<file path="src/rtl/serial_to_parallel_buffer.sv">
// Purpose : collects WIDTH serial bits (one per enable strobe) into a word and queues it in a DEPTH-entry FIFO.
// Latency : a completed word is visible on data_out/valid the cycle after its last bit when the queue is empty.
// Backpres: consumer stalls via out_ready=0; a word completing into a full queue without a same-edge pop is dropped and overflow sticks.
//
// Ports:
//   clk, rst            - clock and asynchronous active-high reset
//   enable, data_in     - bit strobe and serial bit
//   clear               - synchronous discard of the partial word, also clears overflow
//   out_ready           - consumer accepts the head word
//   data_out, valid     - head-of-queue word (0 when empty) and queue non-empty flag
//   level, bit_count    - queued word count and bits in the partial word
//   overflow            - sticky word-dropped flag
module serial_to_parallel_buffer #(
  parameter int WIDTH     = 8,
  parameter int DEPTH     = 2,
  parameter bit MSB_FIRST = 1'b1
) (
  input  logic                      clk,
  input  logic                      rst,
  input  logic                      enable,
  input  logic                      data_in,
  input  logic                      clear,
  input  logic                      out_ready,
  output logic [WIDTH-1:0]          data_out,
  output logic                      valid,
  output logic [$clog2(DEPTH):0]    level,
  output logic [$clog2(WIDTH)-1:0]  bit_count,
  output logic                      overflow
);

  localparam int AW = $clog2(DEPTH);
  localparam int CW = $clog2(WIDTH);
  localparam int LW = AW + 1;

  logic [WIDTH-1:0] sr;
  logic [WIDTH-1:0] sr_next;
  logic [WIDTH-1:0] mem [DEPTH];
  logic [AW-1:0]    wr_ptr;
  logic [AW-1:0]    rd_ptr;

  logic complete;
  logic full;
  logic pop;
  logic push;
  logic ovf_set;

  // Shift register value including the bit sampled on this edge; this is
  // also the word written into the queue when the word completes.
  always_comb begin
    sr_next = sr;
    if (MSB_FIRST) sr_next = {sr[WIDTH-2:0], data_in};
    else           sr_next = {data_in, sr[WIDTH-1:1]};
  end

  assign complete = enable && !clear && (bit_count == CW'(WIDTH - 1));
  assign full     = (level == LW'(DEPTH));
  assign valid    = (level != '0);
  assign pop      = valid && out_ready;
  // A full queue still accepts a word when the head leaves on the same edge.
  assign push     = complete && (!full || pop);
  assign ovf_set  = complete && full && !pop;

  assign data_out = valid ? mem[rd_ptr] : '0;

  always_ff @(posedge clk or posedge rst) begin
    if (rst) begin
      sr        <= '0;
      bit_count <= '0;
      overflow  <= 1'b0;
      wr_ptr    <= '0;
      rd_ptr    <= '0;
      level     <= '0;
    end else begin
      if (clear) begin
        sr        <= '0;
        bit_count <= '0;
        overflow  <= 1'b0;
      end else if (enable) begin
        sr        <= sr_next;
        bit_count <= complete ? '0 : bit_count + 1'b1;
        if (ovf_set) overflow <= 1'b1;
      end

      // Pointers wrap naturally since DEPTH is a power of two; level keeps
      // full and empty distinct when the pointers are equal.
      if (push) wr_ptr <= wr_ptr + 1'b1;
      if (pop)  rd_ptr <= rd_ptr + 1'b1;

      case ({push, pop})
        2'b10:   level <= level + 1'b1;
        2'b01:   level <= level - 1'b1;
        default: level <= level;
      endcase
    end
  end

  // Storage needs no reset: valid gates data_out until a slot is written.
  always_ff @(posedge clk) begin
    if (push) mem[wr_ptr] <= sr_next;
  end

endmodule

</file>
<file path="config.mk">
export PLATFORM = asap7
export DESIGN_NAME = serial_to_parallel_buffer
export DESIGN_NICKNAME = d
export VERILOG_FILES = /design/src/rtl/serial_to_parallel_buffer.sv
export SDC_FILE = /design/constraint.sdc
export NUM_CORES = 1
export LEC_CHECK = 0
export BUFFER_PORTS_ARGS = -buffer_cell BUFx2_ASAP7_75t_R
export CORE_MARGIN = 1
export CORE_UTILIZATION = 55
export CORNER = TC
export DETAILED_ROUTE_END_ITERATION = 6
export PLACE_DENSITY = 0.86
export SLEW_MARGIN = 20
export SYNTH_ARGS = -nofsm -noshare
export SYNTH_HDL_FRONTEND = slang
export SYNTH_SLANG_ARGS = --single-unit
</file>
<file path="constraint.sdc">
# times in ps, capacitances in fF
create_clock -name clk -period 252 [get_ports clk]
set_input_delay 50.4 -clock clk [delete_from_list [all_inputs] [get_ports clk]]
set_output_delay 50.4 -clock clk [all_outputs]
set_load 2 [all_outputs]
</file>
<file path="asap7_excerpts/config.mk">
# Excerpt of asap7/config.mk
# The design's config.mk overrides what is set with ?=.
export DONT_USE_CELLS          = *x1p*_ASAP7* *xp*_ASAP7*
export DONT_USE_CELLS          += SDF* ICG*
export MIN_ROUTING_LAYER       ?= M2
export MIN_CLK_ROUTING_LAYER   ?= M4
export MAX_ROUTING_LAYER       ?= M7
</file>
<file path="asap7_excerpts/tech.lef">
# Excerpt of asap7/lef/asap7_tech_1x_201209.lef
LAYER M1
  TYPE ROUTING ;
  DIRECTION VERTICAL ;
  PITCH 0.036 ;
  WIDTH 0.018 ;
END M1
LAYER M2
  TYPE ROUTING ;
  DIRECTION HORIZONTAL ;
  WIDTH 0.018 ;
  PITCH 0.045 0.036 ;
END M2
LAYER M3
  TYPE ROUTING ;
  DIRECTION VERTICAL ;
  PITCH 0.036 ;
  WIDTH 0.018 ;
END M3
LAYER M4
  TYPE ROUTING ;
  DIRECTION HORIZONTAL ;
  PITCH 0.048 ;
  WIDTH 0.024 ;
END M4
LAYER M5
  TYPE ROUTING ;
  DIRECTION VERTICAL ;
  PITCH 0.048 ;
  WIDTH 0.024 ;
END M5
LAYER M6
  TYPE ROUTING ;
  DIRECTION HORIZONTAL ;
  PITCH 0.064 ;
  WIDTH 0.032 ;
END M6
LAYER M7
  TYPE ROUTING ;
  DIRECTION VERTICAL ;
  PITCH 0.064 ;
  WIDTH 0.032 ;
  TYPE ROUTING ;
  DIRECTION VERTICAL ;
END M7
# Excerpt of asap7/lef/asap7sc7p5t_28_R_1x_220121a.lef
SITE asap7sc7p5t
  CLASS CORE ;
  SIZE 0.054 BY 0.270 ;
END asap7sc7p5t
</file>
<file path="asap7_excerpts/setRC.tcl">
# Excerpt of asap7/setRC.tcl
# kohm/um and fF/um, for estimates until the routed wires are extracted.
set_layer_rc -layer M2 -resistance 4.62311E-02 -capacitance 1.84542E-01
set_layer_rc -layer M3 -resistance 3.63251E-02 -capacitance 1.53955E-01
set_layer_rc -layer M4 -resistance 2.03083E-02 -capacitance 1.89434E-01
set_layer_rc -layer M5 -resistance 1.93005E-02 -capacitance 1.71593E-01
set_layer_rc -layer M6 -resistance 1.18619E-02 -capacitance 1.76146E-01
set_layer_rc -layer M7 -resistance 1.25311E-02 -capacitance 1.47030E-01
set_wire_rc -signal -resistance 3.23151E-02 -capacitance 1.73323E-01
set_wire_rc -clock -resistance 5.13971E-02 -capacitance 1.44549E-01
</file>
<file path="asap7_excerpts/cells.lib">
/* Parts of the Liberty data used for synthesis and timing (excerpt, values as in the source). It
   holds, for a selection of cell families, the type with the most total area after synthesis (run
   1). Some cells of the worst setup path after synthesis (run 1) are included. Some of that path's
   arcs have their delay table, in full. The other tables are samples, cut to their first index
   points. All files have the units and conditions of the first. Everything else is left out. */
/* asap7/lib/NLDM/asap7sc7p5t_AO_RVT_TT_nldm_211120.lib.gz */
library (asap7sc7p5t_AO_RVT_TT_nldm_211120) {
  delay_model : table_lookup;
  capacitive_load_unit (1,ff);
  leakage_power_unit : "1pW";
  time_unit : "1ps";
  voltage_unit : "1V";
  input_threshold_pct_fall : 50;
  input_threshold_pct_rise : 50;
  nom_temperature : 25;
  nom_voltage : 0.7;
  output_threshold_pct_fall : 50;
  output_threshold_pct_rise : 50;
  slew_lower_threshold_pct_fall : 10;
  slew_lower_threshold_pct_rise : 10;
  slew_upper_threshold_pct_fall : 90;
  slew_upper_threshold_pct_rise : 90;
  operating_conditions (PVT_0P7V_25C) {
    process : 1;
    temperature : 25;
    voltage : 0.7;
  }
  cell (AOI21x1_ASAP7_75t_R) {
    area : 0.11664;
    leakage_power () {
      value : 126.959;
    }
    pin (Y) {
      direction : output;
      function : "(!A1 * !B) + (!A2 * !B)";
    }
    pin (A1) {
      direction : input;
      capacitance : 1.11252;
    }
    pin (A2) {
      direction : input;
      capacitance : 0.963289;
    }
    pin (B) {
      direction : input;
      capacitance : 1.13437;
    }
  }
}
/* asap7/lib/NLDM/asap7sc7p5t_OA_RVT_TT_nldm_211120.lib.gz */
library (asap7sc7p5t_OA_RVT_TT_nldm_211120) {
  power_lut_template (power_template_7x7_x1) {
    variable_1 : input_transition_time;
    variable_2 : total_output_net_capacitance;
  }
  cell (OA211x2_ASAP7_75t_R) {
    area : 0.11664;
    leakage_power () {
      value : 158.446;
    }
    pin (Y) {
      direction : output;
      function : "(A1 * B * C) + (A2 * B * C)";
      internal_power () {
        related_pin : "C";
        when : "(!A1 * A2 * B)";
        rise_power (power_template_7x7_x1) {
          index_1 ("5, 10");
          index_2 ("1.44, 2.88");
          values ( \
            "0.182451, 0.188444", \
            "0.18054, 0.186668" \
          );
        }
      }
    }
    pin (A1) {
      direction : input;
      capacitance : 0.488092;
    }
    pin (A2) {
      direction : input;
      capacitance : 0.516908;
    }
    pin (B) {
      direction : input;
      capacitance : 0.393812;
    }
    pin (C) {
      direction : input;
      capacitance : 0.404454;
    }
  }
}
/* asap7/lib/NLDM/asap7sc7p5t_SEQ_RVT_TT_nldm_220123.lib */
library (asap7sc7p5t_SEQ_RVT_TT_nldm_220123) {
  lu_table_template (delay_template_7x7) {
    variable_1 : input_net_transition;
    variable_2 : total_output_net_capacitance;
  }
  power_lut_template (passive_power_template_7x1) {
    variable_1 : input_transition_time;
  }
  cell (DFFASRHQNx1_ASAP7_75t_R) {
    area : 0.37908;
    leakage_power () {
      value : 288.555;
    }
    pin (QN) {
      direction : output;
      function : "IQN";
      timing () {
        related_pin : "CLK";
        timing_sense : non_unate;
        timing_type : rising_edge;
        cell_fall (delay_template_7x7) {
          index_1 ("5, 10, 20, 40, 80, 160, 320");
          index_2 ("0.72, 1.44, 2.88, 5.76, 11.52, 23.04, 46.08");
          values ( \
            "52.3163, 58.133, 67.2161, 80.6453, 102.26, 141.037, 216.121", \
            "54.0278, 59.8579, 68.9454, 82.3745, 103.994, 142.767, 217.848", \
            "57.3852, 63.2169, 72.3062, 85.7377, 107.359, 146.133, 221.215", \
            "63.0432, 68.8819, 77.9739, 91.4094, 113.046, 151.79, 226.828", \
            "71.2421, 77.1001, 86.1947, 99.6339, 121.274, 160.028, 235.072", \
            "82.509, 88.3227, 97.4044, 110.844, 132.466, 171.227, 246.26", \
            "97.6352, 103.419, 112.47, 125.896, 147.549, 186.348, 261.403" \
          );
        }
      }
    }
    pin (CLK) {
      direction : input;
      capacitance : 0.462899;
      internal_power () {
        when : "(!D * !RESETN * !SETN * !QN)";
        rise_power (passive_power_template_7x1) {
          index_1 ("5, 10, 20");
          values ( \
            "0.267014, 0.264108, 0.259228" \
          );
        }
      }
    }
    pin (D) {
      direction : input;
      capacitance : 0.561679;
    }
    pin (RESETN) {
      direction : input;
      capacitance : 0.73979;
    }
    pin (SETN) {
      direction : input;
      capacitance : 1.07945;
    }
    ff (IQN,IQNN) {
      clear : "!SETN";
      clocked_on : "CLK";
      next_state : "!D";
      preset : "!RESETN";
    }
  }
}
/* asap7/lib/NLDM/asap7sc7p5t_SIMPLE_RVT_TT_nldm_211120.lib.gz */
library (asap7sc7p5t_SIMPLE_RVT_TT_nldm_211120) {
  lu_table_template (delay_template_7x7_x1) {
    variable_1 : input_net_transition;
    variable_2 : total_output_net_capacitance;
  }
  cell (NAND2x2_ASAP7_75t_R) {
    area : 0.1458;
    pin (Y) {
      direction : output;
      function : "(!A) + (!B)";
      timing () {
        related_pin : "B";
        timing_sense : negative_unate;
        timing_type : combinational;
        cell_rise (delay_template_7x7_x1) {
          index_1 ("5, 10, 20, 40, 80, 160, 320");
          index_2 ("1.44, 2.88, 5.76, 11.52, 23.04, 46.08, 92.16");
          values ( \
            "8.55846, 11.6375, 17.5814, 29.141, 52.0179, 97.6616, 188.907", \
            "10.295, 13.3457, 19.2224, 30.8196, 53.7091, 99.3381, 190.594", \
            "13.4508, 16.9193, 22.8014, 34.3481, 57.3793, 103.087, 194.19", \
            "17.9853, 22.6464, 30.0821, 42.0118, 64.8345, 110.384, 201.503", \
            "24.4276, 30.8978, 40.9095, 56.0028, 79.8764, 125.16, 216.191", \
            "33.6499, 42.5444, 56.2274, 77.4247, 108.551, 155.981, 247.081", \
            "47.8284, 59.1631, 78.1231, 107.036, 149.713, 212.42, 307.624" \
          );
        }
      }
    }
    pin (A) {
      direction : input;
      capacitance : 1.92205;
    }
    pin (B) {
      direction : input;
      capacitance : 2.03952;
    }
  }
}
</file>
# ---- The excerpt's cells in the synthesized netlist (run 1)
# cell_type n total_area_um2
set synth_cells_by_type {}
lappend synth_cells_by_type {DFFASRHQNx1 15 5.686}
lappend synth_cells_by_type {OA211x2 16 1.866}
lappend synth_cells_by_type {AOI21x1 15 1.750}
lappend synth_cells_by_type {NAND2x2 2 0.292}
lappend synth_cells_by_type {{other types (23)} 108 12.451}
lappend synth_cells_by_type {{all cells} 156 22.045}

# ---- Cell delays on the worst setup path before layout (run 1)
# OpenSTA, ideal clock, no wires.
dict set report synth_path_start {
  path_type {register -> register}
  launch_clock_arrival_ps 0.0
}
# cell_type pins edge_in_out input_slew_ps fanout output_load_fF arc_delay_ps t_out_ps
set synth_path_arcs {}
lappend synth_path_arcs {DFFASRHQNx1 {CLK -> QN} {rise -> fall} 0.0 1 0.63 49.9 49.9}
lappend synth_path_arcs {BUFx3 {A -> Y} {fall -> fall} 20.4 7 5.60 27.9 77.8}
lappend synth_path_arcs {OR2x2 {A -> Y} {fall -> fall} 17.2 2 1.17 25.9 103.7}
lappend synth_path_arcs {OA21x2 {A2 -> Y} {fall -> fall} 10.3 1 0.63 23.3 126.9}
lappend synth_path_arcs {BUFx3 {A -> Y} {fall -> fall} 9.2 9 6.35 24.7 151.7}
lappend synth_path_arcs {NAND2x2 {B -> Y} {fall -> rise} 18.8 9 7.84 26.5 178.2}
lappend synth_path_arcs {AND2x2 {B -> Y} {rise -> rise} 41.5 1 0.56 27.2 205.4}
dict set report synth_capture {
  t_arrival_ps 205.4
  required_time_ps 233.1
  path_slack_ps 27.7
}

==> results, run 1 <==
- Summed over all cells, the static leakage comes to 24.9 nW.
- The final worst-path setup slack is -13.4 ps.
- The endpoint with the worst hold slack is overflow.
- The number of max-cap violations is 0.
- The largest driver fanout on the critical path is 17.
- The H-tree was split into 2 levels.
- The first TritonRoute pass finished after 3 iterations.
- In this run the critical register-to-register path is captured at wr_ptr.
- After legalization and detailed placement, the total HPWL measured 286 um.
- The worst hold path passes through 2 cells.
- In this run the worst hold path is classified as in -> reg.
- The nature of the critical path startpoint is a flip-flop.
- For this run, the number of Yosys warnings is 1.
- The total routing resource utilization after global routing is 0.0718.
- The cell count after placement is 233.
- The worst hold-check slack is about 9 ps.
- The number of core rows is 23.
- The worst-case IR drop observed on VDD is between 0.002 and 0.003 V.
- The checks that failed: setup timing.
- The synthesis-stage register bit count is 31.
- Data on the critical path is required at its endpoint by ~200 ps.
- The number of clock buffers added by TritonCTS is 5.
- In this design, the stage delay of the slowest critical-path cell is around 64 ps.
- In this run the vertical extent of the chip is 8.33 um.
- The area of the core is a little under 40 um^2.
- Global routing finished with a remaining overflow of 0.
- The via total after detailed routing is 1446.
- After the last flow step, the layout net total stands at a little over 200.
- The gate family responsible for the most delay along the worst path is flip-flops.
- The relative max-transition margin is 0.618.
- The library cell occupying the most area in the post-synthesis netlist is DFFASRHQNx1.
- The power per unit of standard cell area is 9370 nW/um^2.
- The clock passes through at most 2 buffers.
- The arrival time of the worst setup path is 215 ps.
- The antenna diode count is 0.
- The number of cell instances on the worst register-to-register path is 5.
- After detailed routing, the number of vias per cell comes to between 5 and 6.
- The number of buffer and inverter stages on the critical path is 2.
- In the global route stage, M2 resource usage came out at 0.151.
- For this run, global-route usage on M3 was measured as 0.141.
- The width of the die is around 8.3 um.
- At the pin with the least slew margin, the transition time is 122 ps.
- After detailed routing, the total wire length is 361 um.
- After global routing, the most crowded layer is M2.
- For this run, the number of standard cells in the final layout without fillers is 246.
- Setup slack on the worst reg-to-reg path comes out at about 7.6 ps.
- For this configuration, the core starts out at a cell density of 0.567.
- The clock tree from TritonCTS is done.
- The start point of the worst hold path is clear.
- The run finished, with violations left.
- The later pin in the worst-skew pair is clocked with a latency of 51 ps.
- The final design instance area without fill is 27.0 um^2.
- Setup violations remaining at the end of the flow were counted as 8.
- In the final layout, the share of cells above drive strength 1 is 0.375.
- The routing usage on M4 is 0.0333.
- The highest achievable clock rate is around 3800 MHz.
- Among all stages on the critical path, the largest delay is contributed by DFFASRHQNx1.
- The most numerous cell type found on the critical path is BUFx6f.
- The wire length of the first global-routing pass is 619 um.
- Setup repair after global routing could not meet its margin everywhere.
- The number of hold violations in the final report is 0.
- The DRC violations left is 0.
- The capturing element type of the critical path is an output port.
- In the post-synthesis netlist, the biggest area contributors are DFFASRHQNx1, DFFHQNx1, OA211x2.
- The number of hold buffers added after CTS is 0.
- Routability-driven placement finished with a final weighted congestion of between 0.5 and 0.6.
- The average footprint of a synthesized cell is 0.141 um^2.
- Relative to the synthesized area, the layout overhead comes to 22.6%.
- The worst path in the final design needs a cycle of 265 ps, including I/O delays and setup.
- The number of placed I/O pins is 21.
- Of the synthesized area, sequential elements account for 0.470.
- The number of distinct library cells after synthesis is 27.
- For this block, the initial DRC count from the detailed router was 24.
- The number of global-route vias before repair is 1384.
- The clock tree root buffer cell is BUFx2.
- Clock tree synthesis found a total of 31 sinks.
- Detailed routing placed a total of approximately 34 um of wire on M4.
- For this block, wires on M2 add up to 133 um.
- Summing every instance area after synthesis gives 22.0 um^2.
- The total die area is 69.4 um^2.
- Timing analysis after detailed placement gives a worst setup slack of between 20 and 25 ps.
- The share of synthesized area in the top cell type comes to 0.258.
- The type of the worst setup path is reg -> out.
- The sum of M3 wire segment lengths after detailed routing is 179 um.
- The count of input and output buffers is 20.
- The post-place instance area is 25.3 um^2.
- The worst flop-to-flop path startpoint is level[1].
- The sum of negative setup slack is -98.5 ps.
- Walking the worst path, the cells encountered are BUFx6f > NAND2x1 > OA211x2 > BUFx6f.
- The post-route clock skew is 4.70 ps.
- The number of pins exceeding their max-slew limit in the final report is 0.
- Once detail routing completed, the nets flagged for antenna violations numbered 0.
- The cell count after synthesis is 156.
- Entering global routing, the biggest net connects 18 pins.
- The clock transition time at the flip-flop clock pins of the worst setup and hold paths is 31 ps.
- The share of the clock period used by the worst path after layout is 1.05.
- Dividing the detail-routed wire length by the instance count gives roughly 1.5 um.
sequential cells by signal (all words and copies together) (netlist names):
name and count:
bit_count 3, level 2, mem 16, overflow 1, rd_ptr 1, sr 7
wr_ptr 1
cell families after synthesis:
kind of cell           synth area share
flip-flops                        0.470
other                           0.00198
XOR/XNOR                         0.0291
AND/OR/NAND/NOR                   0.203
AO/OA/AOI/OAI                     0.208
buffers and inverters            0.0880
stage by stage:
stage                     total power [mW]  utilization
after global routing                 0.261        0.695
after CTS                            0.254        0.684
after detailed placement             0.172        0.650
after floorplan                      0.166            -
final                                0.253        0.695
after global placement               0.171        0.650
layout by cell type, fill, tap and decap left out, drive strengths merged:
cell type	n
OA211	16
AOI21	15
AO221	1
OR3	1
OR4	1
NOR3	1
AND2	4
BUF	39
OR5	1
DFFASRHQN	15
TIEHI	15
AND4	1
DFFHQN	16
OR2	1
NAND2	18
OA21	3
OAI21	1
AND3	17
AND5	1
INV	25
OAI22	1
AO21	3
XNOR2	4
report_power, final:
group	total [mW]	internal, mW	leakage [nW]	switching, mW
Combinational	0.0394	0.0172	18.6	0.0222
Sequential	0.132	0.127	5.70	0.00474
Clock	0.0822	0.0328	0.622	0.0494
synth_stat cells (all sizes together):
master and number:
INV 24, NAND2 18, AND3 17, DFFHQN 16, OA211 16, AOI21 15, DFFASRHQN 15, BUF 10
AND2 4, XNOR2 4, AO21 3, OA21 3, AND4 1, AND5 1, AO221 1, NOR3 1
OAI21 1, OAI22 1, OR2 1, OR3 1, OR4 1, OR5 1, TIEHI 1
area by class of cell:
| class | count | area [um^2] |
|---|---|---|
| Multi-Input combinational cell | 90 | 9.77 |
| Fill cell | 189 | 11.9 |
| Tie cell | 15 | 0.656 |
| Clock buffer | 7 | 0.554 |
| Inverter | 24 | 1.12 |
| Tap cell | 46 | 1.34 |
| Timing Repair Buffer | 32 | 3.16 |
| Sequential cell | 31 | 10.4 |
| Clock inverter | 1 | 0.0729 |
routing by layer:
metal,up-vias,share of wire
M6,0,0
M7,-,0
M3,73,0.50
M2,764,0.37
M5,0,0.036
M1,591,-
M4,18,0.094
worst max-delay path by stage:
stage,start,endpoint,slack (ps),cells past startpoint
final,rd_ptr,data_out[4],-13,4
after global routing,rd_ptr,data_out[4],-23,4
after CTS,rd_ptr,data_out[3],-15,4
after detailed placement,clear,mem[1][6],21,6
after global placement,clear,mem[0][5],25,6
after floorplan,level[1],wr_ptr,28,6
timing repair:
| action | 4_1_cts | 5_1_grt |
|---|---|---|
| gates resized for setup | 19 | 5 |
| endpoints found under the hold margin | 0 | 0 |
| setup buffers | 3 | 2 |
| pin swaps | 0 | 2 |
| endpoints found under the setup margin | 9 | 10 |
Power figures use the tool's default switching activity.
==> run 2, diff against run 1 <==
--- a/config.mk
+++ b/config.mk
@@ -5,6 +5,7 @@
 export SDC_FILE = /design/constraint.sdc
 export NUM_CORES = 1
 export LEC_CHECK = 0
+export ABC_AREA = 1
 export BUFFER_PORTS_ARGS = -buffer_cell BUFx2_ASAP7_75t_R
 export CORE_MARGIN = 1
 export CORE_UTILIZATION = 55
==> results, run 2 <==
- The arrival time of the worst setup path is 220 ps (was 215 ps).
- The worst hold-check slack is 21.2 ps (was 9.02 ps).
- The launch point of the worst path is level[1] (was rd_ptr).
- The total routing resource utilization after global routing is 0.0696 (was 0.0718).
- The share of synthesized registers carrying an async set or reset came to 0.484 (unchanged).
- The clock tree root buffer cell was BUFx2 (unchanged).
- The antenna diode count is 0 (unchanged).
- The sequential standard cell area came to 10.4 um^2 (unchanged).
- The post-detailed-routing wire length is 380 um (was 361 um).
- The maximum number of buffers from clock root to sink is 2 (unchanged).
- The synthesis warning total is 1 (unchanged).
- Commonest non-fill, non-tap cells in the layout: BUFx3, INVx1, NAND2x1, BUFx2, OAI21x1 (was INVx1, AND3x1, BUFx2, OA211x2, DFFHQNx1).
- The commonest register cell after synthesis is DFFHQNx1 (unchanged).
- The M4 layer wire length in the routed design was 40 um (was 34 um).
- The start point of the worst hold path is data_in (was clear).
- The final net count is 208 (was 205).
- The maximum level of the CTS H-tree is 2 (unchanged).
- The mean routed wirelength per cell is 1.53 um (was 1.47 um).
- The clock tree from TritonCTS is done (unchanged).
- The insertion delay of the later-clocked pin in the worst-skew pair is 50 ps (was 51 ps).
- The initial DRC count is 19 (was 24).
- The capturing element type of the critical path is an output port (unchanged).
- The sequential area share after synthesis is 0.469 (was 0.470).
- The register ranked first by flip-flop count is mem (unchanged).
- Ranking of synthesized cells by instance count: INVx1, NAND2x1, OAI21x1 (was INVx1, AND3x1, DFFHQNx1, NAND2x1, OA211x2).
- The area of the mapped netlist is 22.1 um^2 (was 22.0 um^2).
- The sink count of the clock tree is 31 (unchanged).
- The maximum single-stage delay on the critical path is 74 ps (was 64 ps).
- The number of max-cap violations came to 0 (unchanged).
- Top area cells in the synthesized netlist: DFFASRHQNx1, DFFHQNx1, OAI21x1 (was DFFASRHQNx1, DFFHQNx1, OA211x2).
- The class of the worst hold path is in -> reg (unchanged).
- The overall power of the completed layout is 0.406 mW (was 0.253 mW).
- The highest achievable clock rate came to 3700 MHz (was 3770 MHz).
- The die height was 8.34 um (was 8.33 um).
- The wire length of the first global-routing pass was 587 um (was 619 um).
- The transition time of the tightest slew-check pin is 127 ps (was 122 ps).
- The number of distinct library cells after synthesis came to 26 (was 27).
- The largest driver fanout on the critical path came to 9 (was 17).
- The total overflow reported by the global router came to 0 (unchanged).
- The leakage power of the design is 21.1 nW (was 24.9 nW).
- The number of hold buffers added after CTS is 0 (unchanged).
- The number of pins exceeding their max-slew limit in the final report came to 0 (unchanged).
- The synthesis-stage register bit count is 31 (unchanged).
- The gate family responsible for the most delay along the worst path is flip-flops (unchanged).
- The largest net degree at the start of global routing came to 17 (was 18).
- Result of the run: finished with violations (unchanged).
- The cell with the most instances after synthesis is INVx1 (unchanged).
- The final core area utilization is 0.699 (was 0.695).
- The number of core rows is 23 (unchanged).
- The cell with the largest stage delay on the worst path is DFFASRHQNx1 (unchanged).
- The fraction of post-synthesis cell area in the top cell type by area was 0.257 (was 0.258).
- The number of global-route vias before repair is 1385 (was 1384).
- The clock transition time at the flip-flop clock pins of the worst setup and hold paths is 29 ps (was 31 ps).
- The via total after detailed routing is 1441 (was 1446).
- The area of combinational cells with multiple inputs is 9.94 um^2 (was 9.77 um^2).
- Critical path cell sequence: AND2x4 > AO21x1 > AOI21x1 > BUFx3 (was BUFx6f > NAND2x1 > OA211x2 > BUFx6f).
- The area of the core is 38.9 um^2 (unchanged).
- The sum of M3 wire segment lengths after detailed routing came to 202 um (was 179 um).
- The routed length on M2 came to 123 um (was 133 um).
- The final critical path time including I/O delays and setup came to 270 ps (was 265 ps).
- The detailed-routing iteration count for the pre-antenna-repair pass is 2 (was 3).
- The instance count along the most critical hold path was 2 (unchanged).
- The remaining antenna violation count after routing was 0 (unchanged).
- The number of hold violations in the final report is 0 (unchanged).
- The endpoint with the worst hold slack is sr[0] (was overflow).
- The total die area is 69.5 um^2 (was 69.4 um^2).
- Violated checks: setup timing (unchanged).
- The number of cell instances on the worst register-to-register path is 7 (was 5).
- The relative max-transition margin came to 0.603 (was 0.618).
- The number of flip-flops under the largest register name came to 16 (unchanged).
- The type of the worst setup path is reg -> out (unchanged).
- The width of the die came to 8.34 um (was 8.33 um).
- The worst reg-to-reg setup slack came to 6 ps (was 8 ps).
- The final worst-path setup slack came to -18.4 ps (was -13.4 ps).
- The critical register-to-register path endpoint is mem[0][3] (was wr_ptr).
- The relative area change from synthesis to final layout is 23.0% (was 22.6%).
- The final weighted congestion in routability-driven placement is 0.487 (was 0.505).
- The fraction of final layout cells with drive strength greater than 1 is 0.296 (was 0.375).
- The DRC violations left came to 0 (unchanged).
- The detailed placer's ending HPWL was 274 um (was 286 um).
- The number of endpoints failing setup at the final stage was 9 (was 8).
- The library cell occupying the most area in the post-synthesis netlist is DFFASRHQNx1 (unchanged).
- Largest registers: mem (16), sr (7), bit_count (3) (unchanged).
- The initial standard-cell utilization of the core is 0.568 (was 0.567).
- The data required time at the worst endpoint is 202 ps (about the same).
- The nature of the critical path startpoint is a flip-flop (unchanged).
- The maximum ir drop on the vdd rail came to 0.00479 V (was 0.00281 V).
- The number of placed I/O pins is 21 (unchanged).
- The clock buffer count from CTS was 5 (unchanged).
- The cell count after synthesis is 150 (was 156).
- The post-route clock skew came to 4.02 ps (was 4.70 ps).
- The share of the clock period used by the worst path after layout was 1.07 (was 1.05).
- The worst flop-to-flop path startpoint is level[0] (was level[1]).
- The number of fill cells is 198 (was 189).
- The via density per instance is 5.79 (was 5.88).
- The power per unit of standard cell area was 14900 nW/um^2 (was 9370 nW/um^2).
- The average footprint of a synthesized cell was 0.147 um^2 (was 0.141 um^2).
- The number of buffer and inverter stages on the critical path is 1 (was 2).
- The most common cell after layout, fill and taps aside was BUFx3 (was INVx1).
- The count of input and output buffers is 20 (unchanged).
- Setup repair after global routing missed its margin: true (unchanged).
-- run 2: worst max-delay path by stage --
stage / endpoint / slack [ps] / cells past startpoint
floorplan: mem[1][6] / 4 / 7
global route: data_out[0] / -27 / 4
detailed placement: mem[1][6] / 7 / 6
CTS: data_out[7] / -19 / 4
global placement: mem[1][7] / 12 / 6
finish: data_out[3] / -18 / 4
-- run 2: per-stage QoR --
step / setup slack [ps] / setup TNS [ps] / instances / cell area [um^2]
after floorplan: 3.81 / 0 / 164 / 22.7
after global placement: 12.3 / 0 / 233 / 25.4
after detailed placement: 6.68 / 0 / 233 / 25.4
after CTS: -19.3 / -258 / 243 / 26.5
after global routing: -27.0 / -220 / 249 / 27.2
final: -18.4 / -152 / 249 / 27.2
-- run 2: per-layer routing --
metal,global-route usage,vias to the layer above,part of all wire
M3,0.147,71,0.53
M1,-,575,-
M2,0.130,779,0.32
M6,0,0,0
M7,0,-,0
M4,0.0345,16,0.11
M5,0.0299,0,0.037
-- run 2: timing repair --
item / in CTS / in global routing
pin swaps: 0 / 2
setup buffers: 2 / 4
gates resized for setup: 10 / 2
gates cloned: 0 / 2
endpoints found under the setup margin: 9 / 25
-- run 2: cell families (layout without fill, tap and decap cells) --
logic type / Yosys count / in the layout / share of synthesized area
compound gates: 46 / 46 / 0.234
simple gates: 41 / 42 / 0.192
flops: 31 / 31 / 0.469
buf+inv: 29 / 67 / 0.0884
xor+xnor: 2 / 2 / 0.0145
other cells: 1 / 15 / 0.00198
-- run 2: area by class of cell --
class	count	area share
Clock buffer	8	0.0268
Tie cell	15	0.0241
Sequential cell	31	0.381
Inverter	24	0.0424
Multi-Input combinational cell	90	0.366
Tap cell	46	0.0494
Timing Repair Buffer	35	0.111
-- run 2: worst reg2reg max path, stage by stage (launching register included) --
cell         delay, ps
DFFASRHQNx1         67
BUFx3               27
INVx5                9
OR3x2               39
NAND2x2             23
BUFx6f              23
NOR2x2              23
OAI21x1             19
-- run 2: power by group --
group / leakage [nW] / internal (mW) / switching, mW / total (mW)
combinational: 14.5 / 0.0815 / 0.0931 / 0.175
sequential: 5.79 / 0.132 / 0.00773 / 0.140
clock: 0.784 / 0.0443 / 0.0471 / 0.0914
==> run 3, diff against run 2 <==
==> constraint.sdc (replaced) <==
# times in ps, capacitances in fF
create_clock -name clk -period 270 [get_ports clk]
set_input_delay 54 -clock clk [delete_from_list [all_inputs] [get_ports clk]]
set_output_delay 54 -clock clk [all_outputs]
set_load 2 [all_outputs]
==> results, run 3 (synthesis results as in run 2) <==
- The relative max-transition margin is 0.598 (was 0.603).
- The largest driver fanout on the critical path was 9 (unchanged).
- The maximum number of buffers from clock root to sink is 2 (unchanged).
- The routed length on M2 is 121 um (was 123 um).
- The count of input and output buffers is 20 (unchanged).
- The M4 layer wire length in the routed design is 25 um (was 40 um).
- The post-place instance area is 25.0 um^2 (was 25.4 um^2).
- The fraction of final layout cells with drive strength greater than 1 is 0.263 (was 0.296).
- The worst reg-to-reg setup slack came to 8 ps (was 6 ps).
- The number of hold buffers added after CTS is 0 (unchanged).
- The data required time at the worst endpoint is 216 ps (was 202 ps).
- The power per unit of standard cell area came to 14300 nW/um^2 (was 14900 nW/um^2).
- The nature of the critical path startpoint is a flip-flop (unchanged).
- The switching part of the total is 0.362 (was 0.365).
- The number of flip-flops under the largest register name is 16 (unchanged).
- The maximum ir drop on the vdd rail is 0.00482 V (was 0.00479 V).
- The clock buffer count from CTS is 5 (unchanged).
- The number of hold violations in the final report is 0 (unchanged).
- The final weighted congestion in routability-driven placement was 0.516 (was 0.487).
- The number of placed I/O pins is 21 (unchanged).
- The final critical path time including I/O delays and setup is 266 ps.
- The arrival time of the worst setup path came to 212 ps (was 220 ps).
- The clock tree from TritonCTS is done (unchanged).
- The power share of the clock group is 0.227 (was 0.225).
- The insertion delay of the later-clocked pin in the worst-skew pair is 50 ps (about the same).
- The relative area change from synthesis to final layout is 18.6% (was 23.0%).
- The power share of the combinational group is 0.424 (was 0.430).
- The sum of M3 wire segment lengths after detailed routing was 170 um (was 202 um).
- The launch point of the worst path was level[0] (was level[1]).
- The maximum level of the CTS H-tree is 2 (unchanged).
- The area of the core is 38.9 um^2 (unchanged).
- The initial DRC count is 10 (was 19).
- The total overflow reported by the global router is 0 (unchanged).
- The wire length of the first global-routing pass came to 571 um (was 587 um).
- The post-route clock skew is 4.42 ps (was 4.02 ps).
- The die height is 8.34 um (unchanged).
- The total routing resource utilization after global routing is 0.0662 (was 0.0696).
- The mean routed wirelength per cell is 1.39 um (was 1.53 um).
- The class of the worst hold path is in -> reg (unchanged).
- The final design instance area without fill came to 26.2 um^2 (was 27.2 um^2).
- The number of global-route vias before repair is 1316 (was 1385).
- The worst flop-to-flop path startpoint is level[0] (unchanged).
- The sink count of the clock tree came to 31 (unchanged).
- The capturing element type of the critical path was an output port (unchanged).
- The number of endpoints failing setup at the final stage came to 0 (was 9).
- The type of the worst setup path is reg -> out (unchanged).
- The design internal power is 0.238 mW (was 0.258 mW).
- The number of pins exceeding their max-slew limit in the final report is 0 (unchanged).
- The largest net degree at the start of global routing is 17 (unchanged).
- The number of core rows was 23 (unchanged).
- The initial standard-cell utilization of the core is 0.568 (unchanged).
- The share of the clock period used by the worst path after layout is 0.986.
- The width of the die is 8.34 um (unchanged).
- The detailed placer's ending HPWL is 262 um (was 274 um).
- The detailed-routing iteration count for the pre-antenna-repair pass is 2 (unchanged).
- The clock tree root buffer cell is BUFx2 (unchanged).
- The via density per instance came to 5.53 (was 5.79).
- The final net count is 199 (was 208).
- The power spent charging and discharging nets is 0.136 mW (was 0.148 mW).
- The register ranked first by flip-flop count is mem (unchanged).
- The most common cell after layout, fill and taps aside is INVx1 (was BUFx3).
- The remaining antenna violation count after routing was 0 (unchanged).
- The critical register-to-register path endpoint is mem[1][5] (was mem[0][3]).
- The overall power of the completed layout came to 0.374 mW (was 0.406 mW).
- The relative contribution of sequential cells to total power is 0.349 (was 0.344).
- The number of max-cap violations was 0 (unchanged).
- Commonest non-fill, non-tap cells in the layout: INVx1, BUFx2, NAND2x1, OAI21x1, DFFHQNx1 (was BUFx3, INVx1, NAND2x1, BUFx2, OAI21x1).
- The post-detailed-routing wire length is 333 um (was 380 um).
- The leakage power of the design came to 19.1 nW (was 21.1 nW).
- The via total after detailed routing came to 1327 (was 1441).
- Largest registers: mem (16), sr (7), bit_count (3) (unchanged).
- The DRC violations left is 0 (unchanged).
- The total die area is 69.5 um^2 (unchanged).
- The antenna diode count was 0 (unchanged).
- The number of cell instances on the worst register-to-register path is 7 (unchanged).
- For this run, the top clock speed supported by timing is between 3000 and 4000 MHz.
- Setup repair after global routing missed its margin: true (unchanged).
- The timing endpoint of the critical path is data_out[6] (was data_out[3]).
- The clock transition time at the flip-flop clock pins of the worst setup and hold paths is 29 ps (about the same).
- The transition time of the tightest slew-check pin is 129 ps (was 127 ps).
- The final core area utilization is 0.674 (was 0.699).
- Result of the run: finished clean (was finished with violations).
## run 3: changes by cell type in the layout (fill, tap and decap cells not counted)
cell / before / now
BUFx4f: 1 / 0
BUFx10: 0 / 1
BUFx3: 21 / 15
BUFx2: 18 / 19
BUFx8: 1 / 0
NOR2x2: 5 / 4
BUFx6f: 2 / 0
## run 3: how the worst min path moves through the flow
stage          startpoint         to  slack [ps]  cells after the start
2_1_floorplan   mem[1][6]  mem[1][6]          49                      1
3_3_place_gp    mem[1][6]  mem[1][6]          51                      1
3_5_place_dp    mem[1][6]  mem[1][6]          52                      1
4_1_cts           data_in      sr[0]          23                      2
5_1_grt           data_in      sr[0]          21                      2
6_report          data_in      sr[0]          25                      2
## run 3: area by class of cell
class | count | area (um^2)
flip-flops and latches | 31 | 10.4
fillers | 187 | 12.7
clock buffers | 8 | 0.714
inverters | 24 | 1.15
tie cells | 15 | 0.656
repair buffers | 27 | 2.19
well taps | 46 | 1.34
multi-input cells | 89 | 9.80
## run 3: critical path, stage by stage (launching register included)
cell	delay, ps
DFFASRHQNx1	69
AND2x4	31
AO21x1	27
AOI21x1	13
BUFx3	21
## run 3: routing by layer
| layer | global-route usage | part of all wire | up-vias |
|---|---|---|---|
| M7 | 0 | 0 | - |
| M6 | 0 | 0 | 0 |
| M5 | 0.0311 | 0.048 | 0 |
| M4 | 0.0284 | 0.075 | 13 |
| M3 | 0.135 | 0.51 | 47 |
| M2 | 0.130 | 0.36 | 711 |
| M1 | - | - | 556 |
## run 3: what timing repair did
action / 4_1_cts / 5_1_grt
resized for setup: 2 / 8
setup buffers: 3 / 0
pin swaps: 1 / 0
setup endpoints to repair: 9 / 8
## run 3: power by group through the flow
stage / Sequential (mW) / Combinational (mW) / Clock [mW]
2_1_floorplan: 0.133 / 0.109 / 0
3_3_place_gp: 0.136 / 0.139 / 0
3_5_place_dp: 0.137 / 0.142 / 0
4_1_cts: 0.130 / 0.153 / 0.0864
5_1_grt: 0.131 / 0.166 / 0.0903
6_report: 0.131 / 0.158 / 0.0850
## run 3: through the flow
stage / hold slack, ps / TNS [ps] / worst slack [ps] / instances
2_1_floorplan: 49.3 / 0 / 21.8 / 164
3_3_place_gp: 51.2 / 0 / 25.6 / 229
3_5_place_dp: 51.6 / 0 / 17.7 / 229
4_1_cts: 23.2 / 0 / 0.186 / 240
5_1_grt: 21.1 / -39.7 / -5.70 / 240
6_report: 24.5 / 0 / 3.71 / 240
